File: src/rtl/dmem_arbiter.sv
// Two-port arbiter in front of the single-ported data memory: MEM stage (A) has
// priority, the debug/loader port (B) is forced ahead after STARVE_MAX denials.
module dmem_arbiter #(
    parameter int DEPTH_LOG2 = 9,
    parameter int STARVE_MAX = 4
) (
    input  logic                  clk,
    input  logic                  reset,
    input  logic                  a_read,
    input  logic                  a_write,
    input  logic [31:0]           a_addr,
    input  logic [31:0]           a_wdata,
    output logic [31:0]           a_rdata,
    output logic                  a_rvalid,
    output logic                  a_stall,
    input  logic                  b_read,
    input  logic                  b_write,
    input  logic [31:0]           b_addr,
    input  logic [31:0]           b_wdata,
    output logic                  b_gnt,
    output logic [31:0]           b_rdata,
    output logic                  b_rvalid,
    output logic                  mem_read,
    output logic                  mem_write,
    output logic [DEPTH_LOG2-1:0] mem_addr,
    output logic [31:0]           mem_wdata,
    input  logic [31:0]           mem_rdata,
    output logic                  addr_err
);
    localparam int CNT_W = $clog2(STARVE_MAX + 1);

    typedef enum logic [1:0] {OWN_NONE, OWN_A, OWN_B} owner_t;

    owner_t           last_owner;
    logic [CNT_W-1:0] starve_cnt;
    logic             a_req, b_req, a_ok, b_ok, a_gnt;

    function automatic logic addr_valid(input logic [31:0] addr);
        return (addr[1:0] == 2'b00) && (addr[31:DEPTH_LOG2+2] == '0);
    endfunction

    assign a_req = a_read | a_write;
    assign b_req = b_read | b_write;
    assign a_ok  = addr_valid(a_addr);
    assign b_ok  = addr_valid(b_addr);

    // Grants are suppressed while reset is held so nothing reaches the memory.
    assign a_gnt   = !reset && a_req && (!b_req || starve_cnt != CNT_W'(STARVE_MAX));
    assign b_gnt   = !reset && b_req && !a_gnt;
    assign a_stall = !reset && a_req && !a_gnt;

    always_comb begin
        mem_read  = 1'b0;
        mem_write = 1'b0;
        mem_addr  = '0;
        mem_wdata = '0;
        if (a_gnt && a_ok) begin
            mem_read  = !a_write;
            mem_write = a_write;
            mem_addr  = a_addr[DEPTH_LOG2+1:2];
            mem_wdata = a_wdata;
        end else if (b_gnt && b_ok) begin
            mem_read  = !b_write;
            mem_write = b_write;
            mem_addr  = b_addr[DEPTH_LOG2+1:2];
            mem_wdata = b_wdata;
        end
    end

    // last_owner names the port whose read was granted last cycle; it is the rvalid.
    assign a_rvalid = (last_owner == OWN_A);
    assign b_rvalid = (last_owner == OWN_B);

    always_ff @(posedge clk) begin
        if (reset) begin
            a_rdata    <= '0;
            b_rdata    <= '0;
            starve_cnt <= '0;
            addr_err   <= 1'b0;
            last_owner <= OWN_NONE;
        end else begin
            last_owner <= OWN_NONE;
            if (a_gnt && !a_write) begin
                last_owner <= OWN_A;
                a_rdata    <= a_ok ? mem_rdata : '0;
            end
            if (b_gnt && !b_write) begin
                last_owner <= OWN_B;
                b_rdata    <= b_ok ? mem_rdata : '0;
            end
            if ((a_gnt && !a_ok) || (b_gnt && !b_ok))
                addr_err <= 1'b1;
            if (b_req && a_gnt) begin
                if (starve_cnt != CNT_W'(STARVE_MAX))
                    starve_cnt <= starve_cnt + 1'b1;
            end else begin
                starve_cnt <= '0;
            end
        end
    end
endmodule

File: config.mk
export PLATFORM = ihp-sg13g2
export DESIGN_NAME = dmem_arbiter
export DESIGN_NICKNAME = d
export VERILOG_FILES = /design/src/rtl/dmem_arbiter.sv
export SDC_FILE = /design/constraint.sdc
export NUM_CORES = 1
export LEC_CHECK = 0
export ABC_CLOCK_PERIOD_IN_PS = 2300
export BUFFER_PORTS_ARGS = -buffer_cell sg13g2_buf_1
export CAP_MARGIN = 20
export CORE_ASPECT_RATIO = 0.6
export CORE_MARGIN = 25
export CORE_UTILIZATION = 35
export CTS_BUF_LIST = sg13g2_buf_4
export DETAILED_ROUTE_END_ITERATION = 8
export GPL_ROUTABILITY_DRIVEN = 0
export MAX_ROUTING_LAYER = Metal4
export PLACE_DENSITY = 0.77
export SYNTH_ARGS = -nofsm -noshare
export SYNTH_HDL_FRONTEND = slang
export SYNTH_SLANG_ARGS = --single-unit
File: constraint.sdc
create_clock -name clk -period 2.3 [get_ports clk]
set_input_delay 0.46 -clock clk [delete_from_list [all_inputs] [get_ports clk]]
set_output_delay 0.46 -clock clk [all_outputs]
set_load 0.05 [all_outputs]
# Yosys cells after proc, flatten, opt, wreduce, memory -nomap -nowiden
# Cells that the tools add are included.
# W data, S select, Z words.
[word_totals] reg_bits=70 input_bits=166 output_inout_bits=112 word_cells=54
[op_classes] addsub=1 eq_ne=3 n_mux=12 bitwise_logic=3 reduce_logical=29
[op_table] operator="$mux W32" count=4
[op_table] operator="$logic_not A21 Y1" count=2
[op_table] operator="$mux W9" count=2
[op_table] operator="$logic_and A1 B1 Y1" count=14
[op_table] operator="$logic_not A1 Y1" count=7
[op_table] operator="$mux W1" count=5
[op_table] operator="$logic_not A2 Y1" count=2
[op_table] operator="$reduce_or A2 Y1" count=2
[op_table] operator="$add A3 B1 Y3 const B" count=1
[op_table] operator="$ne A3 B3 Y1 const B" count=1
[op_table] operator="$eq A2 B1 Y1 const B" count=1
[op_table] operator="$eq A2 B2 Y1 const B" count=1
[op_table] operator="$logic_or A1 B1 Y1" count=2
[op_table] operator="$mux W2" count=1
[op_table] operator="$or A1 B1 Y1" count=2
[op_table] operator="$not A1 Y1" count=1

# Logic depth before layout (Yosys ltp)
# Gate-level depths: netlist of run 1.
[depth] ltp_word=9 ltp_mapped=9

# Least setup slack after synthesis of run 1
# No wires, ideal clock.
[synth_timing] kind="input to output" startpoint="in b_addr[0]" endpoint="out mem_addr[0]" arrival_time_ns=1.561 required_ns=1.840 setup_slack_ns=0.279 cell_stages=6 n_path_buf=1 cell_sequence="nor4_1 -> nand4_1 -> nor4_2 -> buf_8 -> a22oi_1 -> inv_1"
[synth_between] elab_chain_len=5
[synth_rtl] element="from (decl)" line_no="18" rtl="input logic [31:0] b_addr,"
[synth_rtl] element="$logic_not A2 Y1" line_no="39" rtl="return (addr[1:0] == 2'b00) && (addr[31:DEPTH_LOG2+2] == '0);"
[synth_rtl] element="$logic_and A1 B1 Y1" line_no="39"
[synth_rtl] element="$logic_and A1 B1 Y1" line_no="62" rtl="end else if (b_gnt && b_ok) begin"
[synth_rtl] element="$mux W9" line_no="62"
[synth_rtl] element="$mux W9" line_no="57" rtl="if (a_gnt && a_ok) begin"
[synth_rtl] element="to (decl)" line_no="25" rtl="output logic [DEPTH_LOG2-1:0] mem_addr,"
# No other way between the ends.

# Worst setup path in the final report of run 1
[layout_timing] startpoint="in b_addr[0]" endpoint="out mem_wdata[13]"
[layout_between] elab_chain_len=5
[layout_rtl] element="$logic_not A2 Y1" line_no="39"
[layout_rtl] element="$logic_and A1 B1 Y1" line_no="39"
[layout_rtl] element="$logic_and A1 B1 Y1" line_no="62"
[layout_rtl] element="$mux W32" line_no="62"
[layout_rtl] element="$mux W32" line_no="57"
[layout_rtl] element="to (decl)" line_no="26" rtl="output logic [31:0] mem_wdata,"
# No other way between the ends.

==> results.md, run 1 <==
- Die area: 0.0356 mm2
- Synth unique cells: 23
- Die X: 228 um
- Worst Path Max Fanout: 8
- # Taps: 0
- Starting DRT DRC Count: 262
- First-pass GRT wire length: 35,400 um
- Outcome: complete, but fails checks
- Fin Clk Skew: 0.00562 ns
- Initial antenna violation count: 0
- Slew headroom: 89.6%
- Synth Flop Type: dfrbpq_1
- Row count: 27
- Core Region: 0.0181 mm2
- Clock latency on the worst-skew pair: 0.28 ns
- Clock-pin slew on the worst setup and hold paths: 0.04 ns
- CP required: 1.84 ns
- Crit share post-route: 94.2%
- Post-synthesis sequential area ratio: 51.8%
- Final hold vios: 0
- Dpl hpwl: 21,800 um
- Max Freq: 461 MHz
- Unrepaired setup endpoints after global routing: no
- WL Metal2: 11,900 um
- Pins Over Slew Limit: 0
- Critical path class: primary input to output port
- GRT Overall Usage: 12.7%
- Vias in the first global route: 4,713
- YS warnings: 1
- Static Leak: 543 nW
- Avg WL per Cell: 29.4 um
- Total CTS buffers: 17
- CTS tree: built
- VDD IR-drop max: 2.66 mV
- Largest net degree at the start of global routing: 17
- Drt first pass iters: 4
- Total Negative Setup Slacks: 0 ns
- Worst Hold Class: register to register
- Post-Synthesis Cells: 437
- Slew @ Worst Pin: 0.260 ns
- Buffer levels on the longest clock path: 2
- Max-fanout violation count: 1
- Area Overhead vs Synth: 53.1%
- Tmin final: 2.17 ns
- Failing checks: max-fanout violations
- Mapped Area: 0.00662 mm2
- Setup Viol. Count Final: 0
- Initial Util: 36.6%
- Detailed Route WL: 24,500 um
- Die height: 157 um
- Routed via count: 4,366
- Clk sinks: 70
- Synthesized area per cell: 15.2 um2
- Number of synthesized register bits: 70
- Share of cells above drive strength 1: 7.56%
- Number of max-cap violations: 0
- Vias per cell: 5.24
- Metal4 Routed Length: 599 um
- Startpoint Class: primary input
- Fin nets: 991
- # diodes: 0
- Worst Setup End Kind: output port
- Remaining antenna violation count: 0
- Clk root buf: buf_4
- I/O Buffers: 277
- Top routing layer in use: Metal4
- PD cells: 232 mW/mm2
- Top-Level Pins: 278
- Power consumption: 2.36 mW
- Clock H-tree levels: 4
- Gr ovfl total: 0
- Number of remaining DRC errors: 0
- Arr. time, crit path: 1.71 ns
- Metal3 routed WL: 11,900 um
## worst max-delay path: stages
cell     delay (ns)
buf_1          0.05
nor4_1         0.16
nand4_1        0.21
nor4_2         0.17
buf_2          0.16
buf_1          0.18
a22oi_1        0.14
inv_1          0.07
buf_8          0.10
## logic make-up (layout without fill, tap and decap cells)
| logic type | count (synthesis) | in the layout | share of synthesized area (%) |
|---|---|---|---|
| XOR/XNOR | 1 | 1 | 0.219 |
| multiplexers | 1 | 1 | 0.274 |
| AO/OA/AOI/OAI | 110 | 110 | 16.2 |
| AND/OR/NAND/NOR | 172 | 172 | 22.3 |
| other | 1 | 70 | 0.110 |
| buffers and inverters | 82 | 409 | 9.07 |
| flip-flops | 70 | 70 | 51.8 |
## area by class of cell
type	instances	area (um2)
sequential	70	3430
tie	70	508
clock inverter	10	54.4
fill	1060	7930
clock buffer	17	247
inverter	46	250
multi-input combinational	284	2590
timing repair buffer	336	3070
## metrics by stage
step	utilization (%)	cells	worst slack, ns	cell area [um2]	hold slack [ns]
6_report	56.1	833	0.133	10100	0.295
5_1_grt	56.1	833	0.00108	10100	0.312
4_1_cts	56.0	830	0.0592	10100	0.296
3_5_place_dp	54.3	803	0.0705	9820	0.284
3_3_place_gp	54.3	803	0.103	9820	0.282
2_1_floorplan	-	506	0.279	7130	0.302
## power by group
part	total, mW	internal (mW)	switching [mW]
sequential	1.65	1.65	0.00277
clock	0.567	0.282	0.285
combinational	0.137	0.0545	0.0828
total	2.36	1.98	0.371
## what timing repair did
action / CTS / global route
setup buffers: 0 / 3
hold buffers: 0 / 0
setup endpoints to repair: 0 / 23
resized for setup: 0 / 2
## worst paths after layout
kind / slack, ns / from / end / depth (start not counted)
min: 0.29 / b_rdata[12]$_SDFFE_PP0P_ / b_rdata[12]$_SDFFE_PP0P_ / 2
min reg2reg: 0.29 / b_rdata[12]$_SDFFE_PP0P_ / b_rdata[12]$_SDFFE_PP0P_ / 2
max: 0.13 / b_addr[0] / mem_wdata[13] / 9
max reg2reg: 0.63 / starve_cnt[1]$_SDFFE_PP0P_ / a_rdata[21]$_SDFFE_PP0P_ / 8
## flip-flops by register name (all words and copies together), names as in the netlist
name	flops
a_rdata	32
last_owner	2
starve_cnt	3
b_rdata	32
addr_err	1
## layout by cell type (no fill, tap or decap)
master | Yosys | layout
dfrbpq_1 | 70 | 70
tiehi | 1 | 70
or4_1 | 1 | 1
buf_8 | 4 | 38
nor2_2 | 1 | 1
nor2_1 | 8 | 8
buf_2 | 13 | 5
nand2_1 | 67 | 67
nand2b_1 | 3 | 3
buf_4 | 0 | 17
nand4_1 | 2 | 2
nor3_1 | 5 | 5
nor2b_1 | 4 | 4
a21oi_1 | 66 | 66
buf_1 | 19 | 293
xnor2_1 | 1 | 1
mux2_1 | 1 | 1
inv_1 | 46 | 56
a22oi_1 | 43 | 43
nand3_1 | 66 | 66
nor4_1 | 10 | 10
or2_1 | 3 | 3
nor4_2 | 2 | 2
o21ai_1 | 1 | 1
## synthesized netlist by cell type (2+ instances only)
cell | instances | area [um2]
a21oi_1 | 66 | 599
a22oi_1 | 43 | 466
buf_1 | 19 | 138
buf_2 | 13 | 118
buf_8 | 4 | 94.3
dfrbpq_1 | 70 | 3430
inv_1 | 46 | 250
nand2_1 | 67 | 486
nand2b_1 | 3 | 27.2
nand3_1 | 66 | 599
nand4_1 | 2 | 21.8
nor2_1 | 8 | 58.1
nor2b_1 | 4 | 36.3
nor3_1 | 5 | 45.4
nor4_1 | 10 | 109
nor4_2 | 2 | 43.5
or2_1 | 3 | 27.2
## per-layer routing
metal   global-route usage [%]  up-vias
Metal5                       -        -
Metal4                       0        0
Metal3                    16.2       97
Metal2                    20.7     1986
Metal1                       -     2283
Note: power is estimated with default switching activity, not from simulation.
==> run 2: changes to the inputs <==
--- a/config.mk
+++ b/config.mk
@@ -16,6 +16,7 @@
 export GPL_ROUTABILITY_DRIVEN = 0
 export MAX_ROUTING_LAYER = Metal4
 export PLACE_DENSITY = 0.77
+export SETUP_SLACK_MARGIN = 0.2
 export SYNTH_ARGS = -nofsm -noshare
 export SYNTH_HDL_FRONTEND = slang
 export SYNTH_SLANG_ARGS = --single-unit
==> run 2 against run 1 <==
Compared with the run above: count of clock-buffer cells in the layout unchanged; die area stayed put; critical path depth stayed put; the run still ends with max-fanout violations unresolved; global-route usage is essentially flat; critical path type unchanged; sequential share of layout area fell by 0.85 points.
==> results.md, run 2 (synthesis results as in run 1) <==
- Layout Utilization: 57.6% (+1.4 points)
- Area Overhead vs Synth: 57.1%
- Static Leak: 532 nW (-2.0%)
- Most frequent cells in the layout: buf_1 (293), dfrbpq_1 (70), tiehi (70)
- Final hold vios: 0 (unchanged)
- Number of max-cap violations: 0 (unchanged)
- Largest regs: a_rdata: 32 flops, b_rdata: 32 flops, starve_cnt: 3 flops
- # diodes: 0 (unchanged)
- Power consumption: 2.36 mW (+0.35%)
- Max incr delay on CP: 0.20 ns (about the same)
- Most common library cell in the layout ignoring fill and taps: buf_1
- GRT Overall Usage: 12.7% (+0.042 points)
- Critical path class: primary input to output port
- Setup Viol. Count Final: 0 (unchanged)
- Row count: 27 (unchanged)
- R2r setup slk: 0.72 ns (+0.09 ns)
- Gr ovfl total: 0 (unchanged)
- Total CTS buffers: 17 (unchanged)
- Vias in the first global route: 4,736 (+0.49%)
- WL Metal2: 12,500 um (+4.6%)
- Worst Path Max Fanout: 7 (-1)
- Clock-pin slew on the worst setup and hold paths: 0.04 ns (about the same)
- Arr. time, crit path: 1.58 ns (-0.13 ns)
- Vias per cell: 5.25 (+0.17%)
- Die X: 228 um (unchanged)
- Clock latency on the worst-skew pair: 0.28 ns (about the same)
- # hold bufs at CTS: 0 (unchanged)
- Worst Hold Class: register to register
- CTS tree: built
- Startpoint Class: primary input
- Dpl hpwl: 21,800 um (unchanged)
- PD cells: 227 mW/mm2 (-2.2%)
- Crit share post-route: 88.7% (-5.5 points)
- Slew headroom: 89.6% (unchanged)
- Slew @ Worst Pin: 0.260 ns (unchanged)
- Routed via count: 4,426 (+1.4%)
- Delay-heaviest family, CP: simple AND/OR/NAND/NOR gates
- Remaining antenna violation count: 0 (unchanged)
- Max-fanout violation count: 1 (unchanged)
- Initial antenna violation count: 0 (unchanged)
- Starting DRT DRC Count: 267 (+1.9%)
- Clk sinks: 70 (unchanged)
- Max Freq: 490 MHz (+6.2%)
- Grt Metal2 use: 20.8% (+0.063 points)
- Metal3 routed WL: 12,000 um (+0.77%)
- Core Region: 0.0181 mm2 (unchanged)
- Avg WL per Cell: 29.7 um (+1.0%)
- Buffer levels on the longest clock path: 2 (unchanged)
- Clk root buf: buf_4
- Share of cells above drive strength 1: 10.3% (+2.8 points)
- I/O Buffers: 277 (unchanged)
- Die height: 157 um (unchanged)
- Metal4 Routed Length: 502 um (-16%)
- Fin Clk Skew: 0.00568 ns (+0.0000597 ns)
- Largest net degree at the start of global routing: 17 (unchanged)
- Outcome: complete, but fails checks
- Hold_ws: 0.294 ns (-0.000955 ns)
- Worst-path cell chain: buf_1 > nor4_2 > nand4_1 > nor4_2 > buf_4 > buf_2 > a22oi_1 > inv_2 > buf_8
- Worst Setup End Kind: output port
- Number of remaining DRC errors: 0 (unchanged)
- Failing checks: max-fanout violations
- Total Negative Setup Slacks: 0 ns (unchanged)
- Metal3 usage: 16.3% (+0.058 points)
- Initial Util: 36.6% (unchanged)
- Clock H-tree levels: 4 (unchanged)
- Slowest CP cell: nand4_1
- CP required: 1.84 ns (about the same)
- Pins Over Slew Limit: 0 (unchanged)
- Global routing's busiest layer: Metal2
- Tmin final: 2.04 ns (-0.126 ns)
- Unrepaired setup endpoints after global routing: yes
- VDD IR-drop max: 2.66 mV (about the same)
- # Taps: 0 (unchanged)
- Buf/Inv on CP: 5 (unchanged)
- First-pass GRT wire length: 35,500 um (+0.41%)
- Top-Level Pins: 278 (unchanged)
- Fin nets: 1,001 (+1.0%)
- Critical Path Most Common Cell: nor4_2
- GR Layer Usage Metal4: 0% (unchanged)
- Detailed Route WL: 25,000 um (+2.2%)
- Drt first pass iters: 4 (unchanged)
- Die area: 0.0356 mm2 (unchanged)
## run 2: changes by cell type in the layout (fill, tap and decap cells not counted), sizes merged
cell / before / now
buf: 353 / 363
## run 2: path summary, 6_finish.rpt
| path | from | endpoint | cells past startpoint |
|---|---|---|---|
| worst max-delay path | b_addr[0] | mem_wdata[29] | 9 |
| worst min-delay path | b_rdata[12]$_SDFFE_PP0P_ | b_rdata[12]$_SDFFE_PP0P_ | 2 |
| worst max register to register | starve_cnt[1]$_SDFFE_PP0P_ | a_rdata[21]$_SDFFE_PP0P_ | 8 |
| worst min register to register | b_rdata[12]$_SDFFE_PP0P_ | b_rdata[12]$_SDFFE_PP0P_ | 2 |
## run 2: final cells by class
class,instances,area [um2]
inverters,46,256
multi-input cells,284,2690
flip-flops and latches,70,3430
clock buffers,17,247
repair buffers,346,3220
clock inverters,10,54.4
fillers,1040,7670
tie cells,70,508
## run 2: metal layers
layer / vias up / share of wire (%)
Metal5: - / 0
Metal4: 0 / 2.0
Metal3: 99 / 48
Metal2: 2026 / 50
Metal1: 2301 / -
## run 2: worst reg2reg max path: cells and delay by family, from the launching register on
kind	cells	stage delay [ns]
compound gates	1	0.10
flops	1	0.22
simple gates	4	0.64
buf+inv	3	0.50
## run 2: repair_timing
item	in CTS	in global routing
setup endpoints to repair	37	43
pin swaps	4	7
setup buffers	4	9
cloned	0	0
gates resized for setup	9	26
## run 2: through the flow
stage          worst slack (ns)  instances  instance area, um2
2_1_floorplan             0.279        506                7130
3_3_place_gp              0.103        803                9820
3_5_place_dp             0.0705        803                9820
4_1_cts                   0.202        834               10200
5_1_grt                   0.130        843               10400
6_report                  0.259        843               10400
## run 2: report_power, final
part	internal, mW	switching, mW
Combinational	0.0576	0.0873
Clock	0.282	0.286
Sequential	1.65	0.00280
Total	1.99	0.376
==> run 3: changes to the inputs <==
--- a/config.mk
+++ b/config.mk
@@ -10,12 +10,12 @@
 export CAP_MARGIN = 20
 export CORE_ASPECT_RATIO = 0.6
 export CORE_MARGIN = 25
-export CORE_UTILIZATION = 35
+export CORE_UTILIZATION = 48
 export CTS_BUF_LIST = sg13g2_buf_4
 export DETAILED_ROUTE_END_ITERATION = 8
 export GPL_ROUTABILITY_DRIVEN = 0
 export MAX_ROUTING_LAYER = Metal4
-export PLACE_DENSITY = 0.77
+export PLACE_DENSITY = 0.95
 export SETUP_SLACK_MARGIN = 0.2
 export SYNTH_ARGS = -nofsm -noshare
 export SYNTH_HDL_FRONTEND = slang
==> constraint.sdc (replaced) <==
create_clock -name clk -period 2.3 [get_ports clk]
set_input_delay 0.115 -clock clk [delete_from_list [all_inputs] [get_ports clk]]
set_output_delay 0.115 -clock clk [all_outputs]
set_load 0.01 [all_outputs]
==> run 3 against run 2 <==
Compared with the run above: the flow still finishes with violations (max-fanout violations); clock skew rose by 0.0032 ns; first-iteration DRC count grew 55%; die area decreased by 20%; largest cell class unchanged; highest routed layer unchanged.
==> results.md, run 3 (synthesis results as in run 1) <==
- Outcome: complete, but fails checks
- Failing checks: max-fanout violations
- Flip-flop and latch area: 0.00343 mm2 (unchanged)
- Critical path class: register to output port
- Initial Util: 50.4% (+14 points)
- VDD IR-drop max: 4.93 mV (+85%)
- Worst Path Max Fanout: 8 (+1)
- Area Overhead vs Synth: 44.6%
- Multi-input logic area: 0.00259 mm2 (-3.7%)
- Startpoint Class: register
- Remaining antenna violation count: 0 (unchanged)
- Arr. time, crit path: 1.80 ns (+0.22 ns)
- Number of remaining DRC errors: 0 (unchanged)
- Clock-pin slew on the worst setup and hold paths: 0.04 ns (about the same)
- Vias per cell: 5.66 (+7.8%)
- Final hold vios: 0 (unchanged)
- Die area: 0.0284 mm2 (-20%)
- Share of cells above drive strength 1: 2.64% (-7.7 points)
- Setup Viol. Count Final: 0 (unchanged)
- Clock H-tree levels: 4 (unchanged)
- FF-to-FF Start: starve_cnt[2]$_SDFFE_PP0P_
- Die height: 141 um (-9.9%)
- Core Region: 0.0131 mm2 (-27%)
- Tmin final: 1.91 ns (-0.126 ns)
- Fin nets: 992 (-0.90%)
- # diodes: 0 (unchanged)
- Clk root buf: buf_4
- Gr ovfl total: 0 (unchanged)
- Crit path launch: starve_cnt[2]$_SDFFE_PP0P_
- CTS tree: built
- Max-fanout violation count: 1 (unchanged)
- R2r setup slk: 0.63 ns (-0.09 ns)
- Die X: 202 um (-11%)
- PD cells: 248 mW/mm2 (+9.2%)
- Worst Setup End Kind: output port
- Dpl hpwl: 22,200 um (+1.6%)
- Hold Path Depth: 3 (+1)
- Fin Clk Skew: 0.00885 ns (+0.00318 ns)
- Reg-to-Reg End: b_rdata[10]$_SDFFE_PP0P_
- Static Leak: 261 nW (-51%)
- Clk sinks: 70 (unchanged)
- Largest net degree at the start of global routing: 17 (unchanged)
- GRT Overall Usage: 16.4% (+3.7 points)
- Initial antenna violation count: 0 (unchanged)
- CP required: 2.18 ns (+0.34 ns)
- Fillers: 647 (-38%)
- Worst Hold Launch: mem_rdata[28]
- First-pass GRT wire length: 37,000 um (+4.2%)
- Post-CTS setup buffer count: 0 (-4)
- # Taps: 0 (unchanged)
- Number of max-cap violations: 0 (unchanged)
- Vias in the first global route: 4,706 (-0.63%)
- Starting DRT DRC Count: 414 (+55%)
- Unrepaired setup endpoints after global routing: no
- Worst Hold Class: primary input to register
- Crit share post-route: 83.3% (-5.5 points)
- Most common library cell in the layout ignoring fill and taps: buf_1
- Row count: 23 (-15%)
- Drt first pass iters: 5 (+1)
- Setup WS pre-CTS: 0.546 ns (+0.476 ns)
- Largest regs: a_rdata: 32 flops, b_rdata: 32 flops, starve_cnt: 3 flops
- Clock latency on the worst-skew pair: 0.29 ns (about the same)
- Hold Path Sink: b_rdata[28]$_SDFFE_PP0P_
- Setup WS post-layout: 0.385 ns (+0.126 ns)
- Max Freq: 522 MHz (+6.6%)
- Top-Level Pins: 278 (unchanged)
- Total Negative Setup Slacks: 0 ns (unchanged)
- Slew @ Worst Pin: 0.398 ns (+0.138 ns)
- Most frequent cells in the layout: buf_1 (329), dfrbpq_1 (70), tiehi (70)
- Buffer levels on the longest clock path: 2 (unchanged)
- Routed via count: 4,722 (+6.7%)
- Slew headroom: 84.1% (-5.5 points)
- R2R cell count: 8 (unchanged)
- Avg WL per Cell: 30.6 um (+2.9%)
- I/O Buffers: 277 (unchanged)
- Pins Over Slew Limit: 0 (unchanged)
- Total CTS buffers: 17 (unchanged)
- Detailed Route WL: 25,500 um (+1.8%)
[run 3: cell types whose count changed in the layout (fill, tap and decap cells not counted), moves of 3 or more]
cell	delta
inv_1	+3
inv_2	-3
nor4_2	-8
buf_1	+36
buf_8	-41
dlygate4sd3_1	+6
buf_2	-6
nor4_1	+8
buf_4	-4
[run 3: worst max-delay path, cell delays in order (launching register included)]
cell      delay (ns)
dfrbpq_1        0.21
nor2b_1         0.15
a22oi_1         0.15
nor4_2          0.28
buf_1           0.23
buf_1           0.21
a22oi_1         0.12
inv_1           0.06
buf_1           0.11
[run 3: what timing repair did]
item                                    CTS  global route
hold buffers                              0             6
resized for setup                         0             0
endpoints found under the setup margin    0             9
hold endpoints to repair                  0             7
[run 3: how the worst max path moves through the flow]
stage / slack [ns] / depth (start not counted) / endpoint
2_1_floorplan: 1.09 / 6 / mem_addr[0]
5_1_grt: 0.20 / 8 / mem_wdata[2]
6_report: 0.39 / 8 / mem_wdata[2]
3_3_place_gp: 0.70 / 8 / b_rdata[6]$_SDFFE_PP0P_
4_1_cts: 0.35 / 8 / mem_wdata[2]
3_5_place_dp: 0.55 / 9 / mem_wdata[14]
[run 3: metal layers]
layer   up-vias  wire length, um  track usage [%]
Metal1     2276                -                -
Metal2     2200            13600             30.9
Metal3      246            10500             17.6
Metal4        0             1380            0.299
Metal5        -                0                -
[run 3: report_power, final]
group          switching (mW)  internal [mW]  total [mW]
clock                   0.300          0.282       0.582
sequential            0.00264           1.65        1.65
combinational          0.0833         0.0600       0.143
total                   0.386           1.99        2.38
[run 3: cell type report]
type / instances / share of cell area [%]
flip-flops and latches: 70 / 35.8
multi-input cells: 284 / 27.0
repair buffers: 337 / 26.1
tie cells: 70 / 5.30
inverters: 46 / 2.61
clock buffers: 17 / 2.58
clock inverters: 10 / 0.568
[run 3: metrics by stage]
stage	area [um2]	std cells	hold slack (ns)	util, %	total power [mW]
after global placement	9180	801	0.280	69.8	1.80
after CTS	9480	828	0.00143	72.1	2.37
after floorplan	7130	506	0.229	-	1.71
after detailed placement	9180	801	0.285	69.8	1.80
final	9580	834	0.0179	72.9	2.38
after global routing	9580	834	0.000986	72.9	2.45
